File: src/rtl/read_ptr_empty_ble_if.sv
// rtl/read_ptr_empty_ble_if.sv - read-side FIFO pointer bundle between consumer and pointer logic
interface read_ptr_empty_ble_if #(
   parameter int ADDR_WIDTH = 4
);
   logic                  R_inc;
   logic [ADDR_WIDTH:0]   Rq2_wptr;
   logic                  R_underflow_clr;
   logic [ADDR_WIDTH-1:0] R_addr;
   logic [ADDR_WIDTH:0]   R_ptr;
   logic                  R_empty;
   logic                  R_almost_empty;
   logic [ADDR_WIDTH:0]   R_level;
   logic                  R_valid;
   logic                  R_underflow;

   modport master (
      output R_inc, Rq2_wptr, R_underflow_clr,
      input  R_addr, R_ptr, R_empty, R_almost_empty, R_level, R_valid, R_underflow
   );

   modport slave (
      input  R_inc, Rq2_wptr, R_underflow_clr,
      output R_addr, R_ptr, R_empty, R_almost_empty, R_level, R_valid, R_underflow
   );
endinterface

File: src/rtl/read_ptr_empty_ble.sv
// rtl/read_ptr_empty_ble.sv - async FIFO read pointer, empty/almost-empty, level and underflow
module read_ptr_empty_ble #(
   parameter int ADDR_WIDTH = 4,
   parameter int AE_THRESH  = 2
) (
   input  logic                 R_CLK,
   input  logic                 R_rst,
   read_ptr_empty_ble_if.slave  bus
);
   localparam logic [ADDR_WIDTH:0] AE_T = (ADDR_WIDTH+1)'(AE_THRESH);

   logic [ADDR_WIDTH:0] rbin;
   logic [ADDR_WIDTH:0] rgray;
   logic [ADDR_WIDTH:0] rbin_next;
   logic [ADDR_WIDTH:0] rgray_next;
   logic [ADDR_WIDTH:0] wbin;
   logic [ADDR_WIDTH:0] level_next;
   logic [ADDR_WIDTH:0] level;
   logic                empty;
   logic                almost_empty;
   logic                valid;
   logic                underflow;
   logic                rd_ok;

   assign rd_ok      = bus.R_inc & ~empty;
   assign rbin_next  = rbin + {{ADDR_WIDTH{1'b0}}, rd_ok};
   assign rgray_next = rbin_next ^ (rbin_next >> 1);

   // Gray-to-binary: each bit is the XOR of itself and every higher Gray bit.
   always_comb begin
      wbin = '0;
      for (int i = 0; i <= ADDR_WIDTH; i++) begin
         wbin[i] = ^(bus.Rq2_wptr >> i);
      end
   end

   assign level_next = wbin - rbin_next;

   always_ff @(posedge R_CLK or posedge R_rst) begin
      if (R_rst) begin
         rbin         <= '0;
         rgray        <= '0;
         level        <= '0;
         empty        <= 1'b1;
         almost_empty <= 1'b1;
         valid        <= 1'b0;
         underflow    <= 1'b0;
      end else begin
         rbin         <= rbin_next;
         rgray        <= rgray_next;
         level        <= level_next;
         // Full-width compare keeps a full FIFO (MSB differs) from looking empty.
         empty        <= (rgray_next == bus.Rq2_wptr);
         almost_empty <= (level_next <= AE_T);
         valid        <= rd_ok;
         if (bus.R_inc & empty) begin
            underflow <= 1'b1;
         end else if (bus.R_underflow_clr) begin
            underflow <= 1'b0;
         end
      end
   end

   assign bus.R_addr         = rbin[ADDR_WIDTH-1:0];
   assign bus.R_ptr          = rgray;
   assign bus.R_empty        = empty;
   assign bus.R_almost_empty = almost_empty;
   assign bus.R_level        = level;
   assign bus.R_valid        = valid;
   assign bus.R_underflow    = underflow;
endmodule

File: src/flat_wrapper.sv
// flat-port wrapper written by rule: the top's interface ports become plain ports
module read_ptr_empty_ble_flat 
#(
   parameter int ADDR_WIDTH = 4,
   parameter int AE_THRESH  = 2
)
  (R_CLK, R_rst, bus_R_inc, bus_Rq2_wptr, bus_R_underflow_clr, bus_R_addr, bus_R_ptr, bus_R_empty, bus_R_almost_empty, bus_R_level, bus_R_valid, bus_R_underflow);
  read_ptr_empty_ble_if #(.ADDR_WIDTH(ADDR_WIDTH)) bus_i ();
  input  logic R_CLK;
  input  logic R_rst;
  input wire logic [$bits(bus_i.R_inc)-1:0] bus_R_inc;
  input wire logic [$bits(bus_i.Rq2_wptr)-1:0] bus_Rq2_wptr;
  input wire logic [$bits(bus_i.R_underflow_clr)-1:0] bus_R_underflow_clr;
  output wire logic [$bits(bus_i.R_addr)-1:0] bus_R_addr;
  output wire logic [$bits(bus_i.R_ptr)-1:0] bus_R_ptr;
  output wire logic [$bits(bus_i.R_empty)-1:0] bus_R_empty;
  output wire logic [$bits(bus_i.R_almost_empty)-1:0] bus_R_almost_empty;
  output wire logic [$bits(bus_i.R_level)-1:0] bus_R_level;
  output wire logic [$bits(bus_i.R_valid)-1:0] bus_R_valid;
  output wire logic [$bits(bus_i.R_underflow)-1:0] bus_R_underflow;
  assign bus_i.R_inc = bus_R_inc;
  assign bus_i.Rq2_wptr = bus_Rq2_wptr;
  assign bus_i.R_underflow_clr = bus_R_underflow_clr;
  assign bus_R_addr = bus_i.R_addr;
  assign bus_R_ptr = bus_i.R_ptr;
  assign bus_R_empty = bus_i.R_empty;
  assign bus_R_almost_empty = bus_i.R_almost_empty;
  assign bus_R_level = bus_i.R_level;
  assign bus_R_valid = bus_i.R_valid;
  assign bus_R_underflow = bus_i.R_underflow;
  read_ptr_empty_ble #(.ADDR_WIDTH(ADDR_WIDTH), .AE_THRESH(AE_THRESH)) u_core (.R_CLK(R_CLK), .R_rst(R_rst), .bus(bus_i));
endmodule
File: config.mk
export PLATFORM = ihp-sg13g2
export DESIGN_NAME = read_ptr_empty_ble_flat
export DESIGN_NICKNAME = d
export VERILOG_FILES = /design/src/rtl/read_ptr_empty_ble_if.sv /design/src/rtl/read_ptr_empty_ble.sv /design/src/flat_wrapper.sv
export SDC_FILE = /design/constraint.sdc
export NUM_CORES = 1
export LEC_CHECK = 0
export BUFFER_PORTS_ARGS = -buffer_cell sg13g2_buf_4
export CELL_PAD_IN_SITES_DETAIL_PLACEMENT = 2
export CELL_PAD_IN_SITES_GLOBAL_PLACEMENT = 2
export CORE_MARGIN = 35
export CORE_UTILIZATION = 36
export CTS_BUF_LIST = sg13g2_buf_16
export DETAILED_ROUTE_END_ITERATION = 7
export HOLD_SLACK_MARGIN = 0.1
export PLACE_DENSITY_LB_ADDON = 0.1
export SLEW_MARGIN = 20
export SYNTH_ARGS = -nofsm -noshare
export SYNTH_HDL_FRONTEND = slang
export SYNTH_SLANG_ARGS = --single-unit
File: constraint.sdc
create_clock -name R_CLK -period 1.8 [get_ports R_CLK]
set_input_delay 0.18 -clock R_CLK [delete_from_list [all_inputs] [get_ports R_CLK]]
set_output_delay 0.18 -clock R_CLK [all_outputs]
set_load 0.05 [all_outputs]
; After elaboration in Yosys (flattened, before gate mapping)
; Cells that the tools add are included.
[classes]
n_addsub = 2
n_bitwise = 4
n_mux = 2
n_lt_le_gt_ge = 1
n_reduce_logical = 6
n_eq_ne = 1
[ops]
columns = cell, n
row1 = parity 5 bit, 5
row2 = adder 5 x 1 -> 5 bit, 1
row3 = == test 5 bit, 1
row4 = <= comparator 5 x 2 -> 1 bit (second input constant), 1
row5 = subtractor 5 bit, 1
row6 = XOR 5 x 4 -> 5 bit, 1
row7 = AND 1 bit, 2
row8 = 2-to-1 mux 1 bit, 2
row9 = nonzero test 2 bit, 1
row10 = inverter 1 bit, 1
[totals]
output_inout_bits = 18
register_bits = 19

; Depth between registers and ports, before layout
; Gate-level depths: netlist (run 1).
[logic_depth]
word_depth = 5
ltp_mapped = 9

; Least setup slack after synthesis (run 1)
; Ideal clock, no wire load.
[synth_timing]
kind = register to register
from = register u_core.rbin[1]
to = register u_core.almost_empty (netlist: u_core.bus.R_almost_empty)
n_path_buf = 1
synth_period_minus_slack_ns = 1.513
path_stages_with_launch = 9
t_arrival_ns = 1.386
required_ns = 1.673
slack_ns = 0.287
cell_sequence = dfrbpq_1 -> and4_1 -> buf_1 -> a21oi_1 -> and2_1 -> or2_1 -> a22oi_1 -> and4_1 -> nand3b_1
[synth_between]
elab_chain_len = 3
[synth_rtl]
columns = element, line
row1 = from (decl), read_ptr_empty_ble.sv:12  ; logic [ADDR_WIDTH:0] rbin;
row2 = from (signal assigned), read_ptr_empty_ble.sv:49  ; rbin <= rbin_next;
row3 = adder 5 x 1 -> 5 bit, read_ptr_empty_ble.sv:26  ; assign rbin_next = rbin + {{ADDR_WIDTH{1'b0}}, rd_ok};
row4 = subtractor 5 bit, read_ptr_empty_ble.sv:37  ; assign level_next = wbin - rbin_next;
row5 = <= comparator 5 x 2 -> 1 bit, read_ptr_empty_ble.sv:54  ; almost_empty <= (level_next <= AE_T);
row6 = to (signal assigned), read_ptr_empty_ble.sv:54
row7 = to (decl), read_ptr_empty_ble.sv:20  ; logic almost_empty;
; No other way between the ends.
; A chain may end at the register's enable or synchronous reset.

; Worst setup path after layout (run 1)
[layout_timing]
from = register u_core.empty (netlist: u_core.bus.R_empty)
to = register u_core.almost_empty (netlist: u_core.bus.R_almost_empty)
[layout_between]
elab_chain_len = 5
[layout_rtl]
columns = element, line
row1 = from (decl), read_ptr_empty_ble.sv:19  ; logic empty;
row2 = from (signal assigned), read_ptr_empty_ble.sv:53  ; empty <= (rgray_next == bus.Rq2_wptr);
row3 = inverter 1 bit, read_ptr_empty_ble.sv:25  ; assign rd_ok = bus.R_inc & ~empty;
row4 = AND 1 bit, read_ptr_empty_ble.sv:25
row5 = adder 5 x 1 -> 5 bit, read_ptr_empty_ble.sv:26
row6 = subtractor 5 bit, read_ptr_empty_ble.sv:37
row7 = <= comparator 5 x 2 -> 1 bit, read_ptr_empty_ble.sv:54
; No other way between the ends.

==> results.py, run 1 <==
metrics = {
    "sta": {
        "worst_slew_pin_slew_ps": 383,
        "hold_viol": 0,
        "fin_tns_setup_ps": 0,
        "drv_fanout": 0,
        "holdWs_ps": 247,
        "setup_viol": 0,
        "period_minus_slack_ps": 1550,
        "fmax_ghz": 0.644,
        "fin_skew_ps": 0.422,
        "maxSlewViolCount": 0,
        "slew_headroom_pct": 84.7,
        "timing.final.crit_share_pct": 86.3,
        "rsz0062_at_grt": "no",
    },
    "detailed_routing": {
        "routedWlPerCell_um": 30.8,
        "dr.pass1.iters": 4,
        "num_vias": 1272,
        "finalWirelength_um": 6160,
        "vias_per_cell": 6.36,
        "initialDrtViolationCount": 124,
        "drc": 0,
        "postRouteAntennaNets": 0,
    },
    "cts": {
        "tritoncts": "done",
        "clock_latency_ps": 130,
        "postCtsSetupBuffers": 0,
        "cts_resized": 0,
        "clk_pin_slew_ps": 20,
        "cts_htree_levels": 2,
        "clock-root-buffer": "buf_16",
        "cts_hold_buf": 0,
        "clk_path_buf_depth": 2,
        "cts_sinks": 18,
        "numCtsBuffers": 5,
    },
    "yosys": {
        "yosys_warnings": 1,
        "netlist_top_cells_area": "dfrbpq_1, xnor2_1, o21ai_1",
        "synth_common_cells": "xnor2_1, dfrbpq_1, nor2_1",
        "synth-main-ff-cell": "dfrbpq_1",
        "syn_area_per_cell_um2": 14.6,
        "netlist-cell-type-count": 30,
        "synth-seq-area-share_pct": 36.7,
        "syn-instance-count": 164,
        "synth_nets": 173,
        "syn_area_um2": 2400,
        "ys_ff_latch": 18,
        "netlist.area_leader.share_pct": 36.7,
        "synth_most_common_cell": "xnor2_1",
        "synth_top_cell_by_area": "dfrbpq_1",
    },
    "worst_setup_path": {
        "start_kind": "flip-flop",
        "worstSetupEndpointType": "flip-flop",
        "reg2regPathDepth": 7,
        "crit_required_ps": 1800,
        "crit_arrival_ps": 1560,
        "critPathMaxFanout": 8,
        "worst-setup-path-type": "reg -> reg",
        "r2r_slack_ps": 250,
    },
    "grt": {
        "antenna_found_initial": 0,
        "grt_pass1_vias": 1416,
        "globalRouteOverflowTotal": 0,
        "grtUsageTotal_pct": 3.59,
        "grt_pass1_wl_um": 9560,
        "grt_max_degree": 9,
    },
    "die": {
        "initial_utilization_pct": 38.9,
        "io-pin-count": 27,
        "rows": 20,
        "tap_cells": 0,
        "die_w_um": 152,
        "dieArea_um2": 23000,
        "core_area_um2": 6170,
        "die_y_um": 152,
    },
    "cells_and_area": {
        "area_delta_synth_final_pct": 25.8,
        "nets": 209,
        "multi_input_area_um2": 1370,
        "fin_area_um2": 3020,
        "diodes": 0,
        "seqCellArea_um2": 882,
        "fillers": 410,
        "layout-drive-gt1-share_pct": 17.5,
    },
    "power_and_ir_drop": {
        "p_leak_nw": 212,
        "power_density_nw_per_um2": 982,
        "peakVddDrop_mv": 4.98,
        "finalPower_mw": 2.97,
    },
    "placement": {
        "portBuffers": 26,
        "placed_cell_area_um2": 2780,
        "gp_congestion": 0.511,
        "dp_hpwl_um": 5070,
    },
    "run": {
        "drv_cap": 0,
    },
    "status": {
        "outcome": "finished, final reports clean",
    },
    "min_path": {
        "hold_class": "in -> reg",
        "hold_depth": 3,
    },
}
where the power goes:
part           internal, mW  switching, mW
logic                 0.580          0.941
clock network         0.407          0.130
registers             0.823         0.0849
total                  1.81           1.16
flip-flops by register name, summed over array words and instances, names as in the netlist:
name	cells
u_core.bus.R_level	5
u_core.bus.R_empty	1
u_core.bus.R_almost_empty	1
u_core.bus.R_ptr	4
u_core.rbin	5
u_core.bus.R_underflow	1
u_core.bus.R_valid	1
layer usage:
metal	track usage, %	up-vias	wire length, um
Metal5	0	-	0
Metal4	0	0	72
Metal3	6.13	11	2950
Metal2	8.46	605	3140
Metal1	-	656	-
critical path: stages, from the launching register on:
cell,delay (ps)
dfrbpq_1,230
and4_1,300
a21oi_1,280
and2_1,160
or2_1,100
a22oi_1,100
and4_1,180
nand3b_1,80
per-stage QoR:
step	worst slack [ps]	cells	utilization, %
finish	246	200	49.0
global route	138	200	49.0
CTS	229	200	49.0
detailed placement	214	193	45.1
global placement	249	193	45.1
floorplan	287	164	-
cells in the final DEF, fill, tap and decap left out:
cell type / n
and4_1: 3
o21ai_1: 12
or3_1: 1
and3_1: 1
a21oi_2: 2
inv_1: 12
a21o_1: 5
inv_2: 2
dfrbpq_1: 18
mux2_1: 4
a21oi_1: 11
a221oi_1: 2
and2_1: 3
buf_1: 12
xor2_1: 2
xnor2_1: 23
nor3_1: 6
nand2b_1: 1
or4_1: 1
buf_16: 5
nand4_1: 5
nand2_1: 7
nor4_1: 3
nor2_1: 13
buf_4: 26
nor2b_1: 3
nand3b_1: 1
or2_1: 3
nand3_1: 7
a22oi_1: 6
layout make-up:
cell class	count	area share, %
clock buffers	5	7.51
clock inverters	2	0.360
inverters	12	2.28
multi-input cells	125	45.3
flip-flops and latches	18	29.2
repair buffers	38	15.4
path summary, 6_finish.rpt:
path                                   startpoint                   endpoint
max in group asynchronous                   R_rst      u_core.bus.R_level[1]
setup / recovery               u_core.bus.R_empty  u_core.bus.R_almost_empty
hold / removal                bus_R_underflow_clr     u_core.bus.R_underflow
min in group asynchronous                   R_rst        u_core.bus.R_ptr[3]
setup reg to reg               u_core.bus.R_empty  u_core.bus.R_almost_empty
hold reg to reg            u_core.bus.R_underflow     u_core.bus.R_underflow
kinds of logic (layout without fill, tap and decap cells):
group	count (synthesis)	in the layout	synth area share, %
DFF	18	18	36.7
muxes	4	4	3.02
buffers and inverters	21	57	6.35
xor gates and xnor gates	25	25	15.1
and+or+nand+nor	58	58	22.4
AOI/OAI and AO/OA	38	38	16.5
Note: power is estimated with default switching activity, not from simulation.
==> inputs of run 2 (changes only) <==
- CORE_ASPECT_RATIO: unset -> 0.7
==> run 2 against run 1 <==
Clock-buffer cell count is the same. Sequential cell count did not move. Worst hold slack got worse by 1.1 ps. Via count is 0.16% lower. Sequential power grew 0.4%. Clock power is 0.9% higher. First-iteration DRC count decreased by 56%. Critical path type unchanged. Combinational power about the same. Register-to-register slack is essentially flat.
==> results.py, run 2 (synthesis gave the netlist of run 1 again) <==
metrics = {
    "status": {
        "outcome": "finished, final reports clean",
    },
    "detailed_routing": {
        "routedWlPerCell_um": 31.8,
        "num_vias": 1270,
        "dr.pass1.iters": 4,
        "postRouteAntennaNets": 0,
        "wl_metal4_um": 37,
        "vias_per_cell": 6.35,
        "drc": 0,
        "finalWirelength_um": 6370,
        "dr_wl_metal3_um": 3170,
        "metal2_length_um": 3160,
        "initialDrtViolationCount": 55,
    },
    "min_path": {
        "hp-start": "bus_R_underflow_clr",
        "hold_depth": 3,
        "hold_path_end": "u_core.bus.R_underflow",
        "hold_class": "in -> reg",
    },
    "sta": {
        "fin_tns_setup_ps": 0,
        "drv_fanout": 0,
        "fmax_ghz": 0.638,
        "holdWs_ps": 246,
        "rsz0062_at_grt": "no",
        "setup_viol": 0,
        "hold_viol": 0,
        "maxSlewViolCount": 0,
        "period_minus_slack_ps": 1570,
        "slew_headroom_pct": 85.2,
        "timing.final.crit_share_pct": 87.1,
        "fin_skew_ps": 0.634,
        "worst_slew_pin_slew_ps": 372,
    },
    "cts": {
        "clk_pin_slew_ps": 20,
        "cts_sinks": 18,
        "numCtsBuffers": 5,
        "clk_path_buf_depth": 2,
        "tritoncts": "done",
        "cts_hold_buf": 0,
        "clock-root-buffer": "buf_16",
        "cts_resized": 0,
        "cts_htree_levels": 2,
        "clock_latency_ps": 130,
        "postCtsSetupBuffers": 0,
    },
    "worst_setup_path": {
        "reg2regPathDepth": 8,
        "crit_required_ps": 1810,
        "worst-setup-path-type": "reg -> reg",
        "crit_arrival_ps": 1580,
        "worstSetupEndpointType": "flip-flop",
        "r2r-end": "u_core.bus.R_almost_empty",
        "r2r_slack_ps": 230,
        "rr_startpoint": "u_core.rbin[1]",
        "start_kind": "flip-flop",
        "critPathMaxFanout": 7,
    },
    "cells_and_area": {
        "fin_util_pct": 48.3,
        "layout_common_cells": "buf_4, xnor2_1, dfrbpq_1",
        "area_delta_synth_final_pct": 25.9,
        "nets": 209,
        "layout-drive-gt1-share_pct": 18.5,
        "diodes": 0,
        "final_common_cell": "buf_4",
    },
    "grt": {
        "grt_pass1_wl_um": 9980,
        "antenna_found_initial": 0,
        "grtUsageTotal_pct": 3.72,
        "grt_pass1_vias": 1417,
        "grt_max_degree": 9,
        "globalRouteOverflowTotal": 0,
    },
    "placement": {
        "dp_hpwl_um": 5260,
        "gp_congestion": 0.474,
        "portBuffers": 26,
    },
    "die": {
        "io-pin-count": 27,
        "die_w_um": 168,
        "core_area_um2": 6260,
        "rows": 17,
        "tap_cells": 0,
        "die_y_um": 138,
        "dieArea_um2": 23200,
        "initial_utilization_pct": 38.4,
    },
    "power_and_ir_drop": {
        "peakVddDrop_mv": 9.75,
        "p_leak_nw": 219,
        "power_density_nw_per_um2": 987,
    },
    "run": {
        "drv_cap": 0,
    },
}
run 2: cell count changes in the layout (fill, tap and decap cells not counted):
| cell | before | now |
|---|---|---|
| buf_1 | 12 | 10 |
| buf_2 | 0 | 2 |
run 2: routing by layer:
metal	up-vias	track usage, %	share of wire [%]
Metal1	659	-	-
Metal3	11	6.61	50
Metal5	-	0	0
Metal2	600	8.42	50
Metal4	0	0	0.58
run 2: layout make-up:
cell class | instances | area (um2)
fill | 406 | 3240
sequential | 18 | 882
inverter | 12 | 68.9
clock inverter | 2 | 10.9
timing repair buffer | 38 | 468
multi-input combinational | 125 | 1370
clock buffer | 5 | 227
run 2: report_power, final:
group	switching, mW	internal [mW]
logic	0.948	0.585
clock network	0.135	0.407
registers	0.0887	0.823
run 2: worst max path at each step:
stage                                            to  slack, ps                from  depth (start not counted)
after floorplan           u_core.bus.R_almost_empty        290      u_core.rbin[1]                          8
after global placement           u_core.bus.R_empty        250           bus_R_inc                          8
after detailed placement  u_core.bus.R_almost_empty        220           bus_R_inc                          8
after CTS                 u_core.bus.R_almost_empty        230  u_core.bus.R_empty                          7
after global routing      u_core.bus.R_almost_empty         70      u_core.rbin[1]                          8
final                     u_core.bus.R_almost_empty        230      u_core.rbin[1]                          8
run 2: critical path, stage by stage, from the launching register on:
cell      delay, ps
dfrbpq_1        210
buf_1           180
nand4_1         300
nor4_1          320
o21ai_1         110
nand2_1          70
a221oi_1        100
nor2_1           90
nand3b_1         80
run 2: per-stage QoR:
| stage | std cells | worst slack (ps) | total power, mW | cell area (um2) |
|---|---|---|---|---|
| after floorplan | 164 | 287 | 1.94 | 2400 |
| after global placement | 193 | 250 | 2.40 | 2790 |
| after detailed placement | 193 | 221 | 2.46 | 2790 |
| after CTS | 200 | 227 | 3.02 | 3020 |
| after global routing | 200 | 68.5 | 3.16 | 3020 |
| final | 200 | 232 | 2.99 | 3020 |
==> inputs of run 3 (changes only) <==
- PLACE_DENSITY: unset -> 0.9
- PLACE_DENSITY_LB_ADDON: 0.1 -> unset
==> run 3 against run 2 <==
Non-clock buffer count grew 3. Die area unchanged. Worst hold slack better by 4.8 ps. Core utilization grew 0.49 points. Clock skew about the same. Register-to-register slack worse by 70 ps. Clock-buffer cell count did not move. Combinational power grew 3%. Largest power group unchanged. Worst setup slack worse by 68 ps. Sequential power fell by 1%. Sequential share of layout area fell by 0.29 points. Maximum frequency fell by 4.1%.
==> results.py, run 3 (synthesis gave the netlist of run 1 again) <==
metrics = {
    "placement": {
        "gp_congestion": 0.479,
        "portBuffers": 26,
        "dp_slack_ps": 161,
        "placed_cells": 196,
        "dp_hpwl_um": 5470,
    },
    "cts": {
        "cts_sinks": 18,
        "clock-root-buffer": "buf_16",
        "clk_path_buf_depth": 2,
        "numCtsBuffers": 5,
        "clock_latency_ps": 130,
        "cts_htree_levels": 2,
        "postCtsSetupBuffers": 0,
        "tritoncts": "done",
        "clk_pin_slew_ps": 20,
    },
    "die": {
        "die_w_um": 168,
        "tap_cells": 0,
        "rows": 17,
        "initial_utilization_pct": 38.4,
        "die_y_um": 138,
        "core_area_um2": 6260,
        "dieArea_um2": 23200,
        "io-pin-count": 27,
    },
    "worst_setup_path": {
        "r2r_slack_ps": 160,
        "crit_required_ps": 1810,
        "critPathMaxFanout": 7,
        "r2r-end": "u_core.bus.R_almost_empty",
        "crit_arrival_ps": 1640,
        "path_cells": "buf_1 > nand4_1 > nor4_1 > o21ai_1 > nand2_1 > a221oi_1 > nor2_1 > nand3b_1",
        "slowest_stage": "nand4_1",
        "cp-startpoint": "u_core.rbin[1]",
        "crit_end": "u_core.bus.R_almost_empty",
        "rr_startpoint": "u_core.rbin[1]",
        "worstSetupEndpointType": "flip-flop",
        "worst-setup-path-type": "reg -> reg",
        "critPathMaxStageDelay_ps": 370,
        "start_kind": "flip-flop",
        "reg2regPathDepth": 8,
    },
    "cells_and_area": {
        "layout-drive-gt1-share_pct": 18.2,
        "diodes": 0,
        "area_delta_synth_final_pct": 27.2,
        "stdcell_count": 203,
        "layout_common_cells": "buf_4, xnor2_1, dfrbpq_1",
        "final_common_cell": "buf_4",
        "nets": 212,
    },
    "sta": {
        "timing.final.crit_share_pct": 90.9,
        "rsz0062_at_grt": "no",
        "slew_headroom_pct": 85.3,
        "drv_fanout": 0,
        "fin_skew_ps": 0.960,
        "setup_viol": 0,
        "setup_slack_ps": 164,
        "maxSlewViolCount": 0,
        "hold_viol": 0,
        "worst_slew_pin_slew_ps": 368,
        "fmax_ghz": 0.611,
        "period_minus_slack_ps": 1640,
        "fin_tns_setup_ps": 0,
    },
    "detailed_routing": {
        "vias_per_cell": 6.60,
        "postRouteAntennaNets": 0,
        "initialDrtViolationCount": 68,
        "drc": 0,
        "num_vias": 1339,
        "dr.pass1.iters": 4,
        "finalWirelength_um": 6840,
        "routedWlPerCell_um": 33.7,
    },
    "grt": {
        "grt_pass1_wl_um": 10700,
        "grt_pass1_vias": 1516,
        "grtUsageTotal_pct": 3.94,
        "grt_max_degree": 9,
        "globalRouteOverflowTotal": 0,
        "antenna_found_initial": 0,
    },
    "min_path": {
        "hold_class": "in -> reg",
    },
    "power_and_ir_drop": {
        "swShare_pct": 39.8,
        "power_density_nw_per_um2": 990,
        "power.share.sequential_pct": 29.8,
        "p_int_mw": 1.82,
        "p_leak_nw": 217,
        "peakVddDrop_mv": 7.55,
        "combPwrFrac_pct": 52.3,
        "p_switching_mw": 1.20,
        "power_frac_clock_pct": 17.9,
    },
    "run": {
        "drv_cap": 0,
    },
    "status": {
        "outcome": "finished, final reports clean",
    },
}
## run 3: area by class of cell
class	count	area, um2
multi-input cells	125	1380
clock buffers	5	227
flip-flops and latches	18	882
repair buffers	41	488
inverters	12	68.9
clock inverters	2	10.9
fillers	406	3210
## run 3: critical path, delay by kind of cell (launching register included)
| family | cells | cell delay (ps) |
|---|---|---|
| AND/OR/NAND/NOR | 5 | 940 |
| flip-flops | 1 | 190 |
| AO/OA/AOI/OAI | 2 | 210 |
| buffers and inverters | 1 | 170 |
## run 3: worst min-delay path by stage
stage	end	from	cells past startpoint
2_1_floorplan	u_core.bus.R_underflow	bus_R_underflow_clr	2
4_1_cts	u_core.bus.R_underflow	bus_R_underflow_clr	3
6_report	u_core.bus.R_underflow	bus_R_underflow_clr	3
3_3_place_gp	u_core.bus.R_ptr[1]	u_core.rbin[2]	1
5_1_grt	u_core.bus.R_underflow	bus_R_underflow_clr	3
3_5_place_dp	u_core.bus.R_ptr[1]	u_core.rbin[2]	1
## run 3: power by group through the flow
stage	sequential [mW]	clock (mW)	combinational, mW
detailed placement	0.903	0	1.56
finish	0.901	0.542	1.58
global placement	0.893	0	1.50
global route	0.919	0.567	1.70
floorplan	1.16	0	0.784
CTS	0.904	0.549	1.59
## run 3: through the flow
step | instance area, um2 | util, % | hold slack [ps] | total power, mW
after floorplan | 2400 | - | 303 | 1.94
after global placement | 2810 | 44.8 | 286 | 2.39
after detailed placement | 2810 | 44.8 | 303 | 2.47
after CTS | 3040 | 48.6 | 248 | 3.04
after global routing | 3060 | 48.8 | 254 | 3.19
final | 3060 | 48.8 | 251 | 3.02
## run 3: per-layer routing
layer | GRT usage, % | vias to the layer above | routed length [um]
Metal1 | - | 664 | -
Metal2 | 9.42 | 649 | 3530
Metal3 | 6.62 | 26 | 3160
Metal4 | 0 | 0 | 150
Metal5 | 0 | - | 0
## run 3: what timing repair did
| item | CTS | global route |
|---|---|---|
| hold buffers | 0 | 0 |
| endpoints found under the setup margin | 0 | 1 |
| resized for setup | 0 | 1 |
